$ cat config.mk
export PLATFORM = ihp-sg13g2
export DESIGN_NAME = alu_issue_ctrl
export DESIGN_NICKNAME = d
export VERILOG_FILES = /design/src/rtl/alu_pkg.sv /design/src/rtl/alu_res_fifo.sv /design/src/rtl/alu_issue_ctrl.sv
export SDC_FILE = /design/constraint.sdc
export NUM_CORES = 1
export LEC_CHECK = 0
export BUFFER_PORTS_ARGS = -buffer_cell sg13g2_buf_2
export CORE_UTILIZATION = 51
export CTS_BUF_LIST = sg13g2_buf_4 sg13g2_buf_8
export DETAILED_ROUTE_END_ITERATION = 6
export GPL_ROUTABILITY_DRIVEN = 1
export PLACE_DENSITY = 0.76
export SLEW_MARGIN = 10
export SYNTH_ARGS = -nofsm -noshare
export SYNTH_HDL_FRONTEND = slang
export SYNTH_SLANG_ARGS = --single-unit
$ cat constraint.sdc
create_clock -name clk -period 1.1 [get_ports clk]
set_input_delay 0.165 -clock clk [delete_from_list [all_inputs] [get_ports clk]]
set_output_delay 0.165 -clock clk [all_outputs]
set_load 0.005 [all_outputs]
$ cat src/rtl/alu_pkg.sv
// Shared types for the ALU issue controller: opcodes, FSM states, result entry.
package alu_pkg;

    localparam logic [1:0] OP_MULT = 2'b00;
    localparam logic [1:0] OP_CMP  = 2'b01;
    localparam logic [1:0] OP_ADD  = 2'b10;
    localparam logic [1:0] OP_SSUB = 2'b11;

    typedef enum logic {
        IDLE = 1'b0,
        EXEC = 1'b1
    } state_t;

    // One captured ALU result; packs to {op, ovf, cout, f} = 9 bits.
    typedef struct packed {
        logic [1:0] op;
        logic       ovf;
        logic       cout;
        logic [4:0] f;
    } res_t;

endpackage

$ cat src/rtl/alu_res_fifo.sv
// Result FIFO: power-of-two depth, pointers wrap naturally, head masked to 0 when empty.
module alu_res_fifo
    import alu_pkg::*;
#(
    parameter int DEPTH = 4
)
(
    input  logic                     clk,
    input  logic                     rst,
    input  logic                     push,
    input  res_t                     push_data,
    input  logic                     pop,
    output res_t                     head,
    output logic                     head_valid,
    output logic [$clog2(DEPTH):0]   count
);

    localparam int AW = $clog2(DEPTH);
    localparam logic [AW:0] DEPTH_C = (AW+1)'(DEPTH);

    res_t          mem [DEPTH];
    logic [AW-1:0] wr_ptr;
    logic [AW-1:0] rd_ptr;
    logic          do_push;
    logic          do_pop;

    // A pop on an empty FIFO is ignored; a push into a full one is dropped defensively.
    assign do_pop  = pop && (count != '0);
    assign do_push = push && (count != DEPTH_C);

    // Pointers and occupancy; simultaneous push and pop leave count unchanged.
    always_ff @(posedge clk or posedge rst) begin
        if (rst) begin
            wr_ptr <= '0;
            rd_ptr <= '0;
            count  <= '0;
        end else begin
            if (do_push) wr_ptr <= wr_ptr + 1'b1;
            if (do_pop)  rd_ptr <= rd_ptr + 1'b1;
            case ({do_push, do_pop})
                2'b10:   count <= count + 1'b1;
                2'b01:   count <= count - 1'b1;
                default: count <= count;
            endcase
        end
    end

    // Entry storage; not reset because the head is masked until an entry is written.
    always_ff @(posedge clk) begin
        if (do_push) mem[wr_ptr] <= push_data;
    end

    assign head_valid = (count != '0);
    assign head       = head_valid ? mem[rd_ptr] : '0;

endmodule

$ cat src/rtl/alu_issue_ctrl.sv
// Issues one request at a time to an external combinational ALU and queues its results.
//
// state | meaning
// IDLE  | ready for a request when the result FIFO has room
// EXEC  | operands held on alu_*; result captured into the FIFO at the closing edge
module alu_issue_ctrl
    import alu_pkg::*;
#(
    parameter int DEPTH = 4
)
(
    input  logic                     clk,
    input  logic                     rst,
    input  logic                     in_valid,
    output logic                     in_ready,
    input  logic [4:0]               in_x,
    input  logic [4:0]               in_y,
    input  logic [1:0]               in_s,
    output logic [4:0]               alu_x,
    output logic [4:0]               alu_y,
    output logic [1:0]               alu_s,
    input  logic [4:0]               alu_f,
    input  logic                     alu_cout,
    input  logic                     alu_ovf,
    output logic                     out_valid,
    input  logic                     out_ready,
    output logic [4:0]               out_f,
    output logic                     out_cout,
    output logic                     out_ovf,
    output logic [1:0]               out_op,
    output logic [$clog2(DEPTH):0]   count,
    output logic                     sticky_ovf,
    input  logic                     clr_sticky
);

    localparam int CW = $clog2(DEPTH) + 1;
    localparam logic [CW-1:0] DEPTH_C = CW'(DEPTH);

    state_t state;
    state_t state_nxt;
    logic   accept;
    logic   push;
    res_t   push_data;
    res_t   head;

    assign accept = in_valid && in_ready;

    // State register; reset drops any in-flight operation so nothing is pushed.
    always_ff @(posedge clk or posedge rst) begin
        if (rst) state <= IDLE;
        else     state <= state_nxt;
    end

    // Next-state: accept moves to EXEC, EXEC always returns after one cycle.
    always_comb begin
        state_nxt = state;
        case (state)
            IDLE:    if (accept) state_nxt = EXEC;
            EXEC:    state_nxt = IDLE;
            default: state_nxt = IDLE;
        endcase
    end

    // State outputs: ready only in IDLE with FIFO space, push at the end of EXEC.
    always_comb begin
        in_ready = 1'b0;
        push     = 1'b0;
        case (state)
            IDLE:    in_ready = (count < DEPTH_C);
            EXEC:    push = 1'b1;
            default: in_ready = 1'b0;
        endcase
    end

    // Operand registers only change on accept so the ALU inputs stay quiet otherwise.
    always_ff @(posedge clk or posedge rst) begin
        if (rst) begin
            alu_x <= '0;
            alu_y <= '0;
            alu_s <= OP_MULT;
        end else if (accept) begin
            alu_x <= in_x;
            alu_y <= in_y;
            alu_s <= in_s;
        end
    end

    // Sticky overflow; a clear at the same edge as an overflow push wins.
    always_ff @(posedge clk or posedge rst) begin
        if (rst)                    sticky_ovf <= 1'b0;
        else if (clr_sticky)        sticky_ovf <= 1'b0;
        else if (push && alu_ovf)   sticky_ovf <= 1'b1;
    end

    assign push_data = '{op: alu_s, ovf: alu_ovf, cout: alu_cout, f: alu_f};

    alu_res_fifo #(.DEPTH(DEPTH)) u_fifo (
        .clk        (clk),
        .rst        (rst),
        .push       (push),
        .push_data  (push_data),
        .pop        (out_ready),
        .head       (head),
        .head_valid (out_valid),
        .count      (count)
    );

    assign out_f    = head.f;
    assign out_cout = head.cout;
    assign out_ovf  = head.ovf;
    assign out_op   = head.op;

endmodule

==> impl_table.tex, run 1 <==
\begin{tabular}{lr}
\hline
Metric & Value \\
\hline
\multicolumn{2}{l}{\textbf{Placed design}} \\
Cell count after placement & 272 \\
Port-buffer cells & 50 \\
Final GP Congestion & 0.524 \\
Detailed placer's ending HPWL & 5480 µm \\
\multicolumn{2}{l}{\textbf{STA}} \\
RSZ-0062 raised after global routing & true \\
Skew final & 3.19 ps \\
Max-fanout violation count & 1 \\
FMAX & 0.847 GHz \\
\# setup viols final & 9 \\
Max-slew headroom at the worst pin & 0.921 \\
Final Critical Period & 1180 ps \\
Final period util & 1.07 \\
Final Max Slew Viols & 0 \\
Worst-Margin Slew & 199 ps \\
Post-route worst setup slack & -80.2 ps \\
Number of hold-slack violations in the final timing report & 0 \\
\multicolumn{2}{l}{\textbf{Outcome}} \\
Failing checks & fanout limit, setup timing \\
Outcome & finished with violations \\
\multicolumn{2}{l}{\textbf{CTS}} \\
CTS clock-pin slew for the worst setup and hold paths & 30 ps \\
Number of buffers created by CTS & 17 \\
Library cell used as clock root buffer & sg13g2\_buf\_4 \\
Max Buffers Root-to-Sink & 2 \\
Number of clock sinks & 57 \\
Worst-Skew Late Latency & 320 ps \\
H-Tree Depth & 4 \\
TritonCTS clock tree & built \\
\multicolumn{2}{l}{\textbf{Floorplanning}} \\
Num tapcells & 0 \\
I/O pins & 51 \\
Site row count & 25 \\
Die Area & 17400 µm² \\
Placeable core region & 9120 µm² \\
Die width & 132 µm \\
Chip Height & 132 µm \\
Initial Utilization & 0.524 \\
\multicolumn{2}{l}{\textbf{GRT}} \\
GR peak layer & Metal2 \\
Initial antenna violation count & 0 \\
Global-route total usage across every layer & 0.0636 \\
First-pass GRT wire length & 12000 µm \\
Global routing Metal4 resource utilization & 0.000813 \\
Metal2 Resource Use GR & 0.153 \\
GR Layer Usage Metal3 & 0.106 \\
Total congestion overflow after global routing & 0 \\
Number of global-route vias before repair & 1820 \\
Maximum number of pins on one net before global-route repair & 17 \\
\multicolumn{2}{l}{\textbf{Final layout}} \\
Multi-input combinational cell area & 1710 µm² \\
N\_diodes & 0 \\
Layout net count & 323 \\
Layout cell share with drive strength beyond 1 & 0.299 \\
Utilization of the core after routing & 0.661 \\
Fillcell total & 436 \\
Layout Cells excl Fill & 304 \\
Signed area change from the synthesized netlist to the final layout & 26.1\% \\
Area taken by flip-flops and latches & 2800 µm² \\
\multicolumn{2}{l}{\textbf{Worst setup path}} \\
Nature of the critical path endpoint & primary output \\
CP arrival & 1020 ps \\
Start point of the critical path & u\_fifo.rd\_ptr[0] \\
Start of the worst register-to-register path & u\_fifo.count[0] \\
Largest fanout of any net on the critical path & 4 \\
Worst setup path class & reg -> out \\
Worst Path Required & 940 ps \\
Startpoint Class & flop \\
\multicolumn{2}{l}{\textbf{Synth}} \\
Library cells used by synthesis & 28 \\
Average footprint of a synthesized cell & 27.0 µm² \\
Number of warnings printed during yosys synthesis & 1 \\
Share of the synthesized area in the top cell type & 0.585 \\
Sequential element share of the synthesized area & 0.585 \\
Dominant cells by area after synthesis & sg13g2\_dfrbpq\_1, sg13g2\_mux2\_1, sg13g2\_mux4\_1 \\
FF+latch count, synth & 57 \\
Cell area after technology mapping & 4780 µm² \\
Synthesized instance count & 177 \\
Post-synthesis cell type with the largest combined area & sg13g2\_dfrbpq\_1 \\
\multicolumn{2}{l}{\textbf{Power}} \\
Pwr/cell area & 1420 nW/µm² \\
Clock share of power & 0.202 \\
Leakage power & 236 nW \\
NetSw & 1.77 mW \\
Largest vdd supply drop & 8.73 mV \\
Sequential Power Share & 0.514 \\
Cell-internal power & 6.78 mW \\
Part of the power in combinational logic & 0.284 \\
Switching share of total power & 0.206 \\
\multicolumn{2}{l}{\textbf{Routing}} \\
Total wire length after detailed routing & 7410 µm \\
Metal3 wirelength from detailed routing & 3410 µm \\
Wire length on Metal4 & 99 µm \\
Total routed wire length on the Metal2 layer & 3900 µm \\
Post-detailed-route count of antenna-violating nets & 0 \\
Vias after detailed routing & 1626 \\
Iteration count of the initial detailed-routing pass & 6 \\
Avg WL per Cell & 24.4 µm \\
DRC Markers & 0 \\
Per-cell via count in the routed design & 5.35 \\
Drt initial violations & 64 \\
\multicolumn{2}{l}{\textbf{Hold path}} \\
Worst hold path startpoint & in\_y[3] \\
Path category of the worst min-delay check & in -> reg \\
\multicolumn{2}{l}{\textbf{Job}} \\
Max cap viols & 0 \\
\hline
\end{tabular}
[sequential cells by signal (all words and copies together) (netlist names)]
name and flops:
sticky_ovf 1, alu_s 2, alu_x 5, state 1, u_fifo.rd_ptr 2, alu_y 5, u_fifo.mem 36, u_fifo.wr_ptr 2
u_fifo.count 3
[metal layers]
layer   vias to the layer above  part of all wire
Metal1                      900                 -
Metal2                      715              0.53
Metal3                       11              0.46
Metal4                        0             0.013
Metal5                        -                 0
[worst paths after layout]
path / to / slack (ps) / cells past startpoint
worst max register to register: u_fifo.mem[3][1] / 70 / 6
max in group asynchronous: alu_x[4] / 720 / 3
worst max-delay path: out_f[2] / -80 / 4
worst min register to register: sticky_ovf / 280 / 2
min in group asynchronous: u_fifo.wr_ptr[1] / 200 / 2
worst min-delay path: alu_y[3] / 30 / 2
[area by class of cell]
class                      count  share of cell area
tie                           36              0.0434
inverter                       5             0.00542
multi-input combinational    103               0.285
clock inverter                 7             0.00633
clock buffer                  17              0.0651
timing repair buffer          79               0.130
sequential                    57               0.465
[cell usage after synthesis (all sizes together)]
library cell and count:
dfrbpq 57, nor2 4, buf 11, a21o 1, mux4 9, mux2 49, inv 5, xnor2 5
nor2b 11, a221oi 1, o21ai 2, nand2 5, a21oi 4, nand3 3, nand4 1, nand2b 1
tiehi 1, and4 4, nor3 3
[layout by cell type (no fill, tap or decap), drive strengths merged, types with 4 or more instances in the layout]
cell type and count:
a21oi 4, mux2 49, mux4 9, nand2 5, buf 95, tiehi 36
dfrbpq 57, and4 4, inv 12, nor2b 11, nor2 4, xnor2 5
[critical path, cell delays in order, from the launching register on]
cell             delay [ps]
sg13g2_dfrbpq_2         220
sg13g2_buf_8            100
sg13g2_mux4_1           220
sg13g2_nor2b_1           80
sg13g2_buf_2             70
[power groups by stage]
stage | Sequential (mW) | Combinational, mW | Clock, mW
floorplan | 4.30 | 1.68 | 0
global placement | 4.41 | 2.20 | 0
detailed placement | 4.43 | 2.23 | 0
CTS | 4.41 | 2.38 | 1.76
global route | 4.47 | 2.66 | 1.86
finish | 4.40 | 2.43 | 1.72
[through the flow]
step	hold slack, ps	setup TNS (ps)	area (µm²)	power [mW]	setup slack (ps)
after floorplan	221	0	5030	5.98	161
after global placement	273	0	5450	6.60	126
after detailed placement	276	0	5450	6.66	97.1
after CTS	17.6	-732	5970	8.55	-94.7
after global routing	8.91	-1170	6020	8.99	-142
final	33.9	-607	6020	8.55	-80.2
[logic make-up (layout without fill, tap and decap cells)]
logic type,count (synthesis),in the layout,synth area share
muxes,58,58,0.258
xor gates and xnor gates,5,5,0.0152
other,1,36,0.00152
and+or+nand+nor,32,32,0.0672
AOI/OAI and AO/OA,8,8,0.0171
DFF,57,57,0.585
buffers and inverters,16,108,0.0562
[timing repair]
item,CTS,global route
endpoints found under the hold margin,1,0
pin swaps,1,1
setup buffers,4,3
resized for setup,6,6
hold buffers,1,0
endpoints found under the setup margin,10,10
(Power assumes the default switching activity.)
==> run 2, diff against run 1 <==
--- a/config.mk
+++ b/config.mk
@@ -6,6 +6,7 @@
 export NUM_CORES = 1
 export LEC_CHECK = 0
 export BUFFER_PORTS_ARGS = -buffer_cell sg13g2_buf_2
+export CORE_ASPECT_RATIO = 1.1
 export CORE_UTILIZATION = 51
 export CTS_BUF_LIST = sg13g2_buf_4 sg13g2_buf_8
 export DETAILED_ROUTE_END_ITERATION = 6
==> run 2 against run 1 <==
The flow still finishes with violations (fanout limit, setup timing); non-clock buffer count rose by 1; via count is 0.12% higher; combinational power up 4%; first-iteration DRC count is 45% higher; core utilization is 2.1 points higher; sequential share of layout area shrank 0.88 points; final cell count up 0.33%; flip-flop and latch count unchanged; count of clock-buffer cells in the layout is the same; register-to-register slack barely moved; largest power group unchanged.
==> impl_table.tex, run 2 (synthesis results as in run 1) <==
\begin{tabular}{lr}
\hline
Metric & Value \\
\hline
\multicolumn{2}{l}{\textbf{Outcome}} \\
Outcome & finished with violations (unchanged) \\
Failing checks & fanout limit, setup timing (unchanged) \\
\multicolumn{2}{l}{\textbf{STA}} \\
Skew final & 3.00 ps (was 3.19 ps) \\
Post-route worst setup slack & -72.9 ps (was -80.2 ps) \\
Fin Setup TNS & -537 ps (was -607 ps) \\
\# setup viols final & 10 (was 9) \\
RSZ-0062 raised after global routing & true (unchanged) \\
Max-slew headroom at the worst pin & 0.920 (was 0.921) \\
Worst-Margin Slew & 199 ps (about the same) \\
Max-fanout violation count & 1 (unchanged) \\
Final Max Slew Viols & 0 (unchanged) \\
Final Critical Period & 1170 ps (was 1180 ps) \\
Number of hold-slack violations in the final timing report & 0 (unchanged) \\
Final period util & 1.07 (about the same) \\
FMAX & 0.853 GHz (was 0.847 GHz) \\
\multicolumn{2}{l}{\textbf{Final layout}} \\
Layout net count & 324 (was 323) \\
N\_diodes & 0 (unchanged) \\
Leading cell types in the layout, fill and taps excluded & sg13g2\_dfrbpq\_1, sg13g2\_buf\_2, sg13g2\_mux2\_1 (was sg13g2\_buf\_2, sg13g2\_dfrbpq\_1, sg13g2\_mux2\_1) \\
Layout Cells excl Fill & 305 (was 304) \\
Register bank with the most flops & u\_fifo.mem (unchanged) \\
Layout cell share with drive strength beyond 1 & 0.311 (was 0.299) \\
Max FFs per register & 36 (unchanged) \\
Utilization of the core after routing & 0.681 (was 0.661) \\
Signed area change from the synthesized netlist to the final layout & 28.6\% (was 26.1\%) \\
Largest registers & u\_fifo.mem x36, alu\_x x5, alu\_y x5 (unchanged) \\
\multicolumn{2}{l}{\textbf{CTS}} \\
Number of clock sinks & 57 (unchanged) \\
Worst-Skew Late Latency & 330 ps (was 320 ps) \\
Number of buffers created by CTS & 17 (unchanged) \\
H-Tree Depth & 4 (unchanged) \\
TritonCTS clock tree & built (unchanged) \\
Max Buffers Root-to-Sink & 2 (unchanged) \\
Library cell used as clock root buffer & sg13g2\_buf\_4 (unchanged) \\
CTS clock-pin slew for the worst setup and hold paths & 30 ps (about the same) \\
\multicolumn{2}{l}{\textbf{Worst setup path}} \\
Series of cell instances along the critical path & buf\_8, mux4\_1, nor2b\_1, buf\_2 (unchanged) \\
CP arrival & 1010 ps (was 1020 ps) \\
Nature of the critical path endpoint & primary output (unchanged) \\
Worst Reg-to-Reg Cells & 6 (unchanged) \\
Worst Path Required & 940 ps (about the same) \\
Critical path buffers and inverters & 2 (unchanged) \\
Worst reg2reg setup slack & 60 ps (was 70 ps) \\
Gate family responsible for the most delay along the worst path & multiplexers (was flip-flops) \\
Largest fanout of any net on the critical path & 5 (was 4) \\
Worst R2R End & u\_fifo.mem[3][0] (was u\_fifo.mem[3][1]) \\
Worst setup path class & reg -> out (unchanged) \\
Worst stage delay on the critical path & 230 ps (was 220 ps) \\
Start of the worst register-to-register path & u\_fifo.count[1] (was u\_fifo.count[0]) \\
Standard cell with the maximum stage delay on the critical path & sg13g2\_mux4\_1 (was sg13g2\_dfrbpq\_2) \\
Startpoint Class & flop (unchanged) \\
\multicolumn{2}{l}{\textbf{Routing}} \\
Per-cell via count in the routed design & 5.34 (was 5.35) \\
Post-detailed-route count of antenna-violating nets & 0 (unchanged) \\
Avg WL per Cell & 23.9 µm (was 24.4 µm) \\
Drt initial violations & 93 (was 64) \\
DRC Markers & 0 (unchanged) \\
Vias after detailed routing & 1628 (was 1626) \\
Total wire length after detailed routing & 7280 µm (was 7410 µm) \\
Iteration count of the initial detailed-routing pass & 4 (was 6) \\
\multicolumn{2}{l}{\textbf{Floorplanning}} \\
I/O pins & 51 (unchanged) \\
Placeable core region & 9010 µm² (was 9120 µm²) \\
Die width & 127 µm (was 132 µm) \\
Site row count & 26 (was 25) \\
Num tapcells & 0 (unchanged) \\
Initial Utilization & 0.530 (was 0.524) \\
Die Area & 17400 µm² (about the same) \\
Chip Height & 136 µm (was 132 µm) \\
\multicolumn{2}{l}{\textbf{GRT}} \\
Maximum number of pins on one net before global-route repair & 17 (unchanged) \\
Global-route total usage across every layer & 0.0644 (was 0.0636) \\
Initial antenna violation count & 0 (unchanged) \\
Total congestion overflow after global routing & 0 (unchanged) \\
Number of global-route vias before repair & 1844 (was 1820) \\
First-pass GRT wire length & 11800 µm (was 12000 µm) \\
\multicolumn{2}{l}{\textbf{Hold path}} \\
Endpoint with the worst hold slack & alu\_y[4] (was alu\_y[3]) \\
Number of cells on the worst hold path & 2 (unchanged) \\
Worst hold path startpoint & in\_y[4] (was in\_y[3]) \\
Path category of the worst min-delay check & in -> reg (unchanged) \\
\multicolumn{2}{l}{\textbf{Power}} \\
Leakage power & 235 nW (was 236 nW) \\
Largest vdd supply drop & 10.4 mV (was 8.73 mV) \\
Pwr/cell area & 1400 nW/µm² (was 1420 nW/µm²) \\
Design Power & 8.62 mW (was 8.55 mW) \\
Clock share of power & 0.199 (was 0.202) \\
Sequential Power Share & 0.509 (was 0.514) \\
Part of the power in combinational logic & 0.292 (was 0.284) \\
NetSw & 1.76 mW (was 1.77 mW) \\
Cell-internal power & 6.86 mW (was 6.78 mW) \\
Switching share of total power & 0.205 (was 0.206) \\
\multicolumn{2}{l}{\textbf{Placed design}} \\
Detailed placer's ending HPWL & 5320 µm (was 5480 µm) \\
Port-buffer cells & 50 (unchanged) \\
Final GP Congestion & 0.532 (was 0.524) \\
Cell count after placement & 271 (was 272) \\
\multicolumn{2}{l}{\textbf{Job}} \\
Max cap viols & 0 (unchanged) \\
\hline
\end{tabular}
-- run 2: cell count changes in the layout (fill, tap and decap cells not counted), sizes merged --
cell,previous run,this run
buf,95,93
dlygate4sd3,1,4
-- run 2: final cells by class --
| cell class | count | area [µm²] |
|---|---|---|
| timing repair buffer | 80 | 898 |
| fill | 379 | 2870 |
| tie | 36 | 261 |
| clock buffer | 17 | 392 |
| sequential | 57 | 2800 |
| inverter | 5 | 39.9 |
| clock inverter | 7 | 38.1 |
| multi-input combinational | 103 | 1710 |
-- run 2: through the flow --
stage	hold WS (ps)	setup slack (ps)	instance area, µm²
finish	25.2	-72.9	6140
global route	0.588	-137	6140
CTS	14.7	-84.2	6060
detailed placement	274	117	5440
global placement	275	146	5440
floorplan	221	161	5030
-- run 2: worst register-to-register path, stage delays in order, from the launching register on --
cell and delay (ps):
sg13g2_dfrbpq_2 190, sg13g2_buf_1 70, sg13g2_nor2_2 40, sg13g2_nand2_2 60
sg13g2_and4_1 270, sg13g2_buf_8 130, sg13g2_mux2_1 160
-- run 2: power groups by stage --
stage / clock [mW] / sequential (mW) / combinational, mW
after floorplan: 0 / 4.30 / 1.68
after global placement: 0 / 4.39 / 2.19
after detailed placement: 0 / 4.40 / 2.22
after CTS: 1.74 / 4.40 / 2.51
after global routing: 1.83 / 4.48 / 2.74
final: 1.71 / 4.39 / 2.52
-- run 2: metal layers --
| metal | vias up | routed length (µm) | GRT usage |
|---|---|---|---|
| Metal1 | 909 | - | - |
| Metal2 | 713 | 4000 | 0.160 |
| Metal3 | 6 | 3270 | 0.104 |
| Metal4 | 0 | 6 | 0 |
| Metal5 | - | 0 | 0 |
-- run 2: what timing repair did --
action                                  in CTS  in global routing
pin swaps                                    1                  2
hold buffers                                 1                  3
endpoints found under the setup margin      10                 19
hold endpoints to repair                     1                  3
setup buffers                                5                  2
cloned                                       0                  0
gates resized for setup                     21                  4
-- run 2: worst max path at each step --
stage                     startpoint  slack [ps]                to  depth (start not counted)
floorplan            u_fifo.count[0]         160  u_fifo.mem[1][7]                          6
global route        u_fifo.rd_ptr[0]        -140         out_op[1]                          4
global placement               state         150          alu_s[0]                          5
CTS                 u_fifo.rd_ptr[0]         -80         out_op[1]                          4
detailed placement             state         120          alu_y[1]                          5
finish              u_fifo.rd_ptr[0]         -70         out_op[1]                          4
==> run 3, diff against run 2 <==
--- a/config.mk
+++ b/config.mk
@@ -11,7 +11,9 @@
 export CTS_BUF_LIST = sg13g2_buf_4 sg13g2_buf_8
 export DETAILED_ROUTE_END_ITERATION = 6
 export GPL_ROUTABILITY_DRIVEN = 1
+export GPL_TIMING_DRIVEN = 0
 export PLACE_DENSITY = 0.76
+export SKIP_CTS_REPAIR_TIMING = 1
 export SLEW_MARGIN = 10
 export SYNTH_ARGS = -nofsm -noshare
 export SYNTH_HDL_FRONTEND = slang
==> run 3 against run 2 <==
The run still ends with fanout limit, setup timing unresolved; critical endpoint is now out_f[1]; highest routed layer unchanged; total power is 1.6% higher; final cell count is 3.0% higher; wire length is 8.8% higher; design area is 3.7% higher.
==> impl_table.tex, run 3 (synthesis results as in run 1) <==
\begin{tabular}{lr}
\hline
Metric & Value \\
\hline
\multicolumn{2}{l}{\textbf{Outcome}} \\
Outcome & finished with violations (unchanged) \\
Failing checks & fanout limit, setup timing (unchanged) \\
\multicolumn{2}{l}{\textbf{GRT}} \\
Total congestion overflow after global routing & 0 (unchanged) \\
Global-route total usage across every layer & 0.0675 (was 0.0644) \\
Initial antenna violation count & 0 (unchanged) \\
Number of global-route vias before repair & 1850 (was 1844) \\
First-pass GRT wire length & 12000 µm (was 11800 µm) \\
Maximum number of pins on one net before global-route repair & 17 (unchanged) \\
\multicolumn{2}{l}{\textbf{Worst setup path}} \\
Worst reg2reg setup slack & 90 ps (was 60 ps) \\
Startpoint Class & flop (unchanged) \\
Gate family responsible for the most delay along the worst path & buffers and inverters (was multiplexers) \\
Largest fanout of any net on the critical path & 8 (was 5) \\
CP arrival & 1060 ps (was 1010 ps) \\
Standard cell with the maximum stage delay on the critical path & sg13g2\_mux4\_1 (unchanged) \\
Nature of the critical path endpoint & primary output (unchanged) \\
Worst stage delay on the critical path & 210 ps (was 230 ps) \\
Start of the worst register-to-register path & u\_fifo.count[1] (unchanged) \\
Series of cell instances along the critical path & buf\_8, buf\_16, mux4\_1, nor2b\_2, buf\_2 (was buf\_8, mux4\_1, nor2b\_1, buf\_2) \\
Worst Path Required & 940 ps (about the same) \\
Worst Reg-to-Reg Cells & 7 (was 6) \\
Worst setup path class & reg -> out (unchanged) \\
Worst R2R End & u\_fifo.mem[2][4] (was u\_fifo.mem[3][0]) \\
Critical path buffers and inverters & 3 (was 2) \\
\multicolumn{2}{l}{\textbf{Final layout}} \\
Register bank with the most flops & u\_fifo.mem (unchanged) \\
N\_diodes & 0 (unchanged) \\
Max FFs per register & 36 (unchanged) \\
Most common cell after layout, fill and taps aside & sg13g2\_dfrbpq\_1 \\
Largest registers & u\_fifo.mem x36, alu\_x x5, alu\_y x5 (unchanged) \\
Layout cell share with drive strength beyond 1 & 0.322 (was 0.311) \\
Fillcell total & 367 (was 379) \\
Signed area change from the synthesized netlist to the final layout & 33.3\% (was 28.6\%) \\
Layout net count & 333 (was 324) \\
Leading cell types in the layout, fill and taps excluded & sg13g2\_dfrbpq\_1, sg13g2\_buf\_2, sg13g2\_mux2\_1 (unchanged) \\
\multicolumn{2}{l}{\textbf{Routing}} \\
Avg WL per Cell & 25.2 µm (was 23.9 µm) \\
Drt initial violations & 65 (was 93) \\
Per-cell via count in the routed design & 5.27 (was 5.34) \\
Total wire length after detailed routing & 7920 µm (was 7280 µm) \\
DRC Markers & 0 (unchanged) \\
Iteration count of the initial detailed-routing pass & 4 (unchanged) \\
Post-detailed-route count of antenna-violating nets & 0 (unchanged) \\
Vias after detailed routing & 1655 (was 1628) \\
\multicolumn{2}{l}{\textbf{STA}} \\
Worst-Margin Slew & 225 ps (was 199 ps) \\
Skew final & 3.08 ps (was 3.00 ps) \\
Number of hold-slack violations in the final timing report & 0 (unchanged) \\
Max-slew headroom at the worst pin & 0.910 (was 0.920) \\
Final Critical Period & 1230 ps (was 1170 ps) \\
RSZ-0062 raised after global routing & true (unchanged) \\
Final Max Slew Viols & 0 (unchanged) \\
Max-fanout violation count & 1 (unchanged) \\
Fin Setup TNS & -954 ps (was -537 ps) \\
\# setup viols final & 10 (unchanged) \\
Post-route worst setup slack & -129 ps (was -72.9 ps) \\
Final period util & 1.12 (was 1.07) \\
FMAX & 0.813 GHz (was 0.853 GHz) \\
\multicolumn{2}{l}{\textbf{Placed design}} \\
Worst setup slack after placement & -373 ps (was 117 ps) \\
Detailed placer's ending HPWL & 5710 µm (was 5320 µm) \\
Port-buffer cells & 49 (was 50) \\
Final GP Congestion & 0.530 (was 0.532) \\
\multicolumn{2}{l}{\textbf{CTS}} \\
Number of clock sinks & 57 (unchanged) \\
Library cell used as clock root buffer & sg13g2\_buf\_4 (unchanged) \\
Worst-Skew Late Latency & 330 ps (about the same) \\
TritonCTS clock tree & built (unchanged) \\
Max Buffers Root-to-Sink & 2 (unchanged) \\
Number of buffers created by CTS & 17 (unchanged) \\
H-Tree Depth & 4 (unchanged) \\
CTS clock-pin slew for the worst setup and hold paths & 30 ps (about the same) \\
\multicolumn{2}{l}{\textbf{Floorplanning}} \\
Placeable core region & 9010 µm² (unchanged) \\
Chip Height & 136 µm (unchanged) \\
Initial Utilization & 0.530 (unchanged) \\
I/O pins & 51 (unchanged) \\
Site row count & 26 (unchanged) \\
Num tapcells & 0 (unchanged) \\
Die Area & 17400 µm² (unchanged) \\
Die width & 127 µm (unchanged) \\
\multicolumn{2}{l}{\textbf{Hold path}} \\
Number of cells on the worst hold path & 3 (was 2) \\
Worst hold path startpoint & out\_ready (was in\_y[4]) \\
Endpoint with the worst hold slack & u\_fifo.rd\_ptr[0] (was alu\_y[4]) \\
Path category of the worst min-delay check & in -> reg (unchanged) \\
\multicolumn{2}{l}{\textbf{Power}} \\
Pwr/cell area & 1380 nW/µm² (was 1400 nW/µm²) \\
Largest vdd supply drop & 7.86 mV (was 10.4 mV) \\
Leakage power & 227 nW (was 235 nW) \\
\multicolumn{2}{l}{\textbf{Job}} \\
Max cap viols & 0 (unchanged) \\
\hline
\end{tabular}
[run 3: cell types whose count changed in the layout (fill, tap and decap cells not counted), sizes merged]
cell,previous run,this run
buf,93,98
dlygate4sd3,4,8
[run 3: area by class of cell]
type | instances | area (µm²) | share of cell area
clock buffers | 17 | 392 | 0.0616
plain buffers | 9 | 192 | 0.0302
inverters | 5 | 32.7 | 0.00513
multi-input cells | 103 | 1720 | 0.270
repair buffers | 80 | 931 | 0.146
flip-flops and latches | 57 | 2800 | 0.440
clock inverters | 7 | 38.1 | 0.00599
tie cells | 36 | 261 | 0.0410
[run 3: worst max-delay path by stage]
| stage | from | end | slack [ps] | cells after the start |
|---|---|---|---|---|
| 2_1_floorplan | u_fifo.count[0] | u_fifo.mem[1][7] | 160 | 6 |
| 3_3_place_gp | u_fifo.count[2] | out_f[3] | 80 | 4 |
| 3_5_place_dp | u_fifo.count[0] | u_fifo.mem[2][4] | -370 | 8 |
| 4_1_cts | u_fifo.rd_ptr[0] | out_ovf | -550 | 5 |
| 5_1_grt | u_fifo.rd_ptr[0] | out_f[1] | -190 | 5 |
| 6_report | u_fifo.rd_ptr[0] | out_f[1] | -130 | 5 |
[run 3: layer usage]
metal	part of all wire	GRT usage	routed length, µm	up-vias
Metal1	-	-	-	924
Metal2	0.57	0.173	4540	722
Metal3	0.42	0.106	3310	9
Metal4	0.0073	0	58	0
Metal5	0	0	0	-
[run 3: through the flow]
| step | hold WS (ps) | total power, mW | instance area, µm² | utilization | std cells |
|---|---|---|---|---|---|
| after global placement | 271 | 6.64 | 5470 | 0.608 | 261 |
| after CTS | -63.9 | 8.50 | 6020 | 0.668 | 301 |
| final | 29.9 | 8.76 | 6360 | 0.706 | 314 |
| after floorplan | 221 | 5.98 | 5030 | - | 212 |
| after global routing | 5.04 | 9.21 | 6360 | 0.706 | 314 |
| after detailed placement | 268 | 6.77 | 5590 | 0.620 | 277 |
[run 3: worst reg2reg max path, stage delays in order (launching register included)]
cell and delay, ps:
sg13g2_dfrbpq_2 190, sg13g2_buf_8 80, sg13g2_nor2_2 40, sg13g2_nand2_2 60
sg13g2_and4_1 190, sg13g2_buf_8 90, sg13g2_buf_8 90, sg13g2_mux2_1 160
[run 3: report_power, final]
part / switching [mW] / internal, mW
Clock: 0.590 / 1.11
Sequential: 0.337 / 4.04
Combinational: 0.866 / 1.82
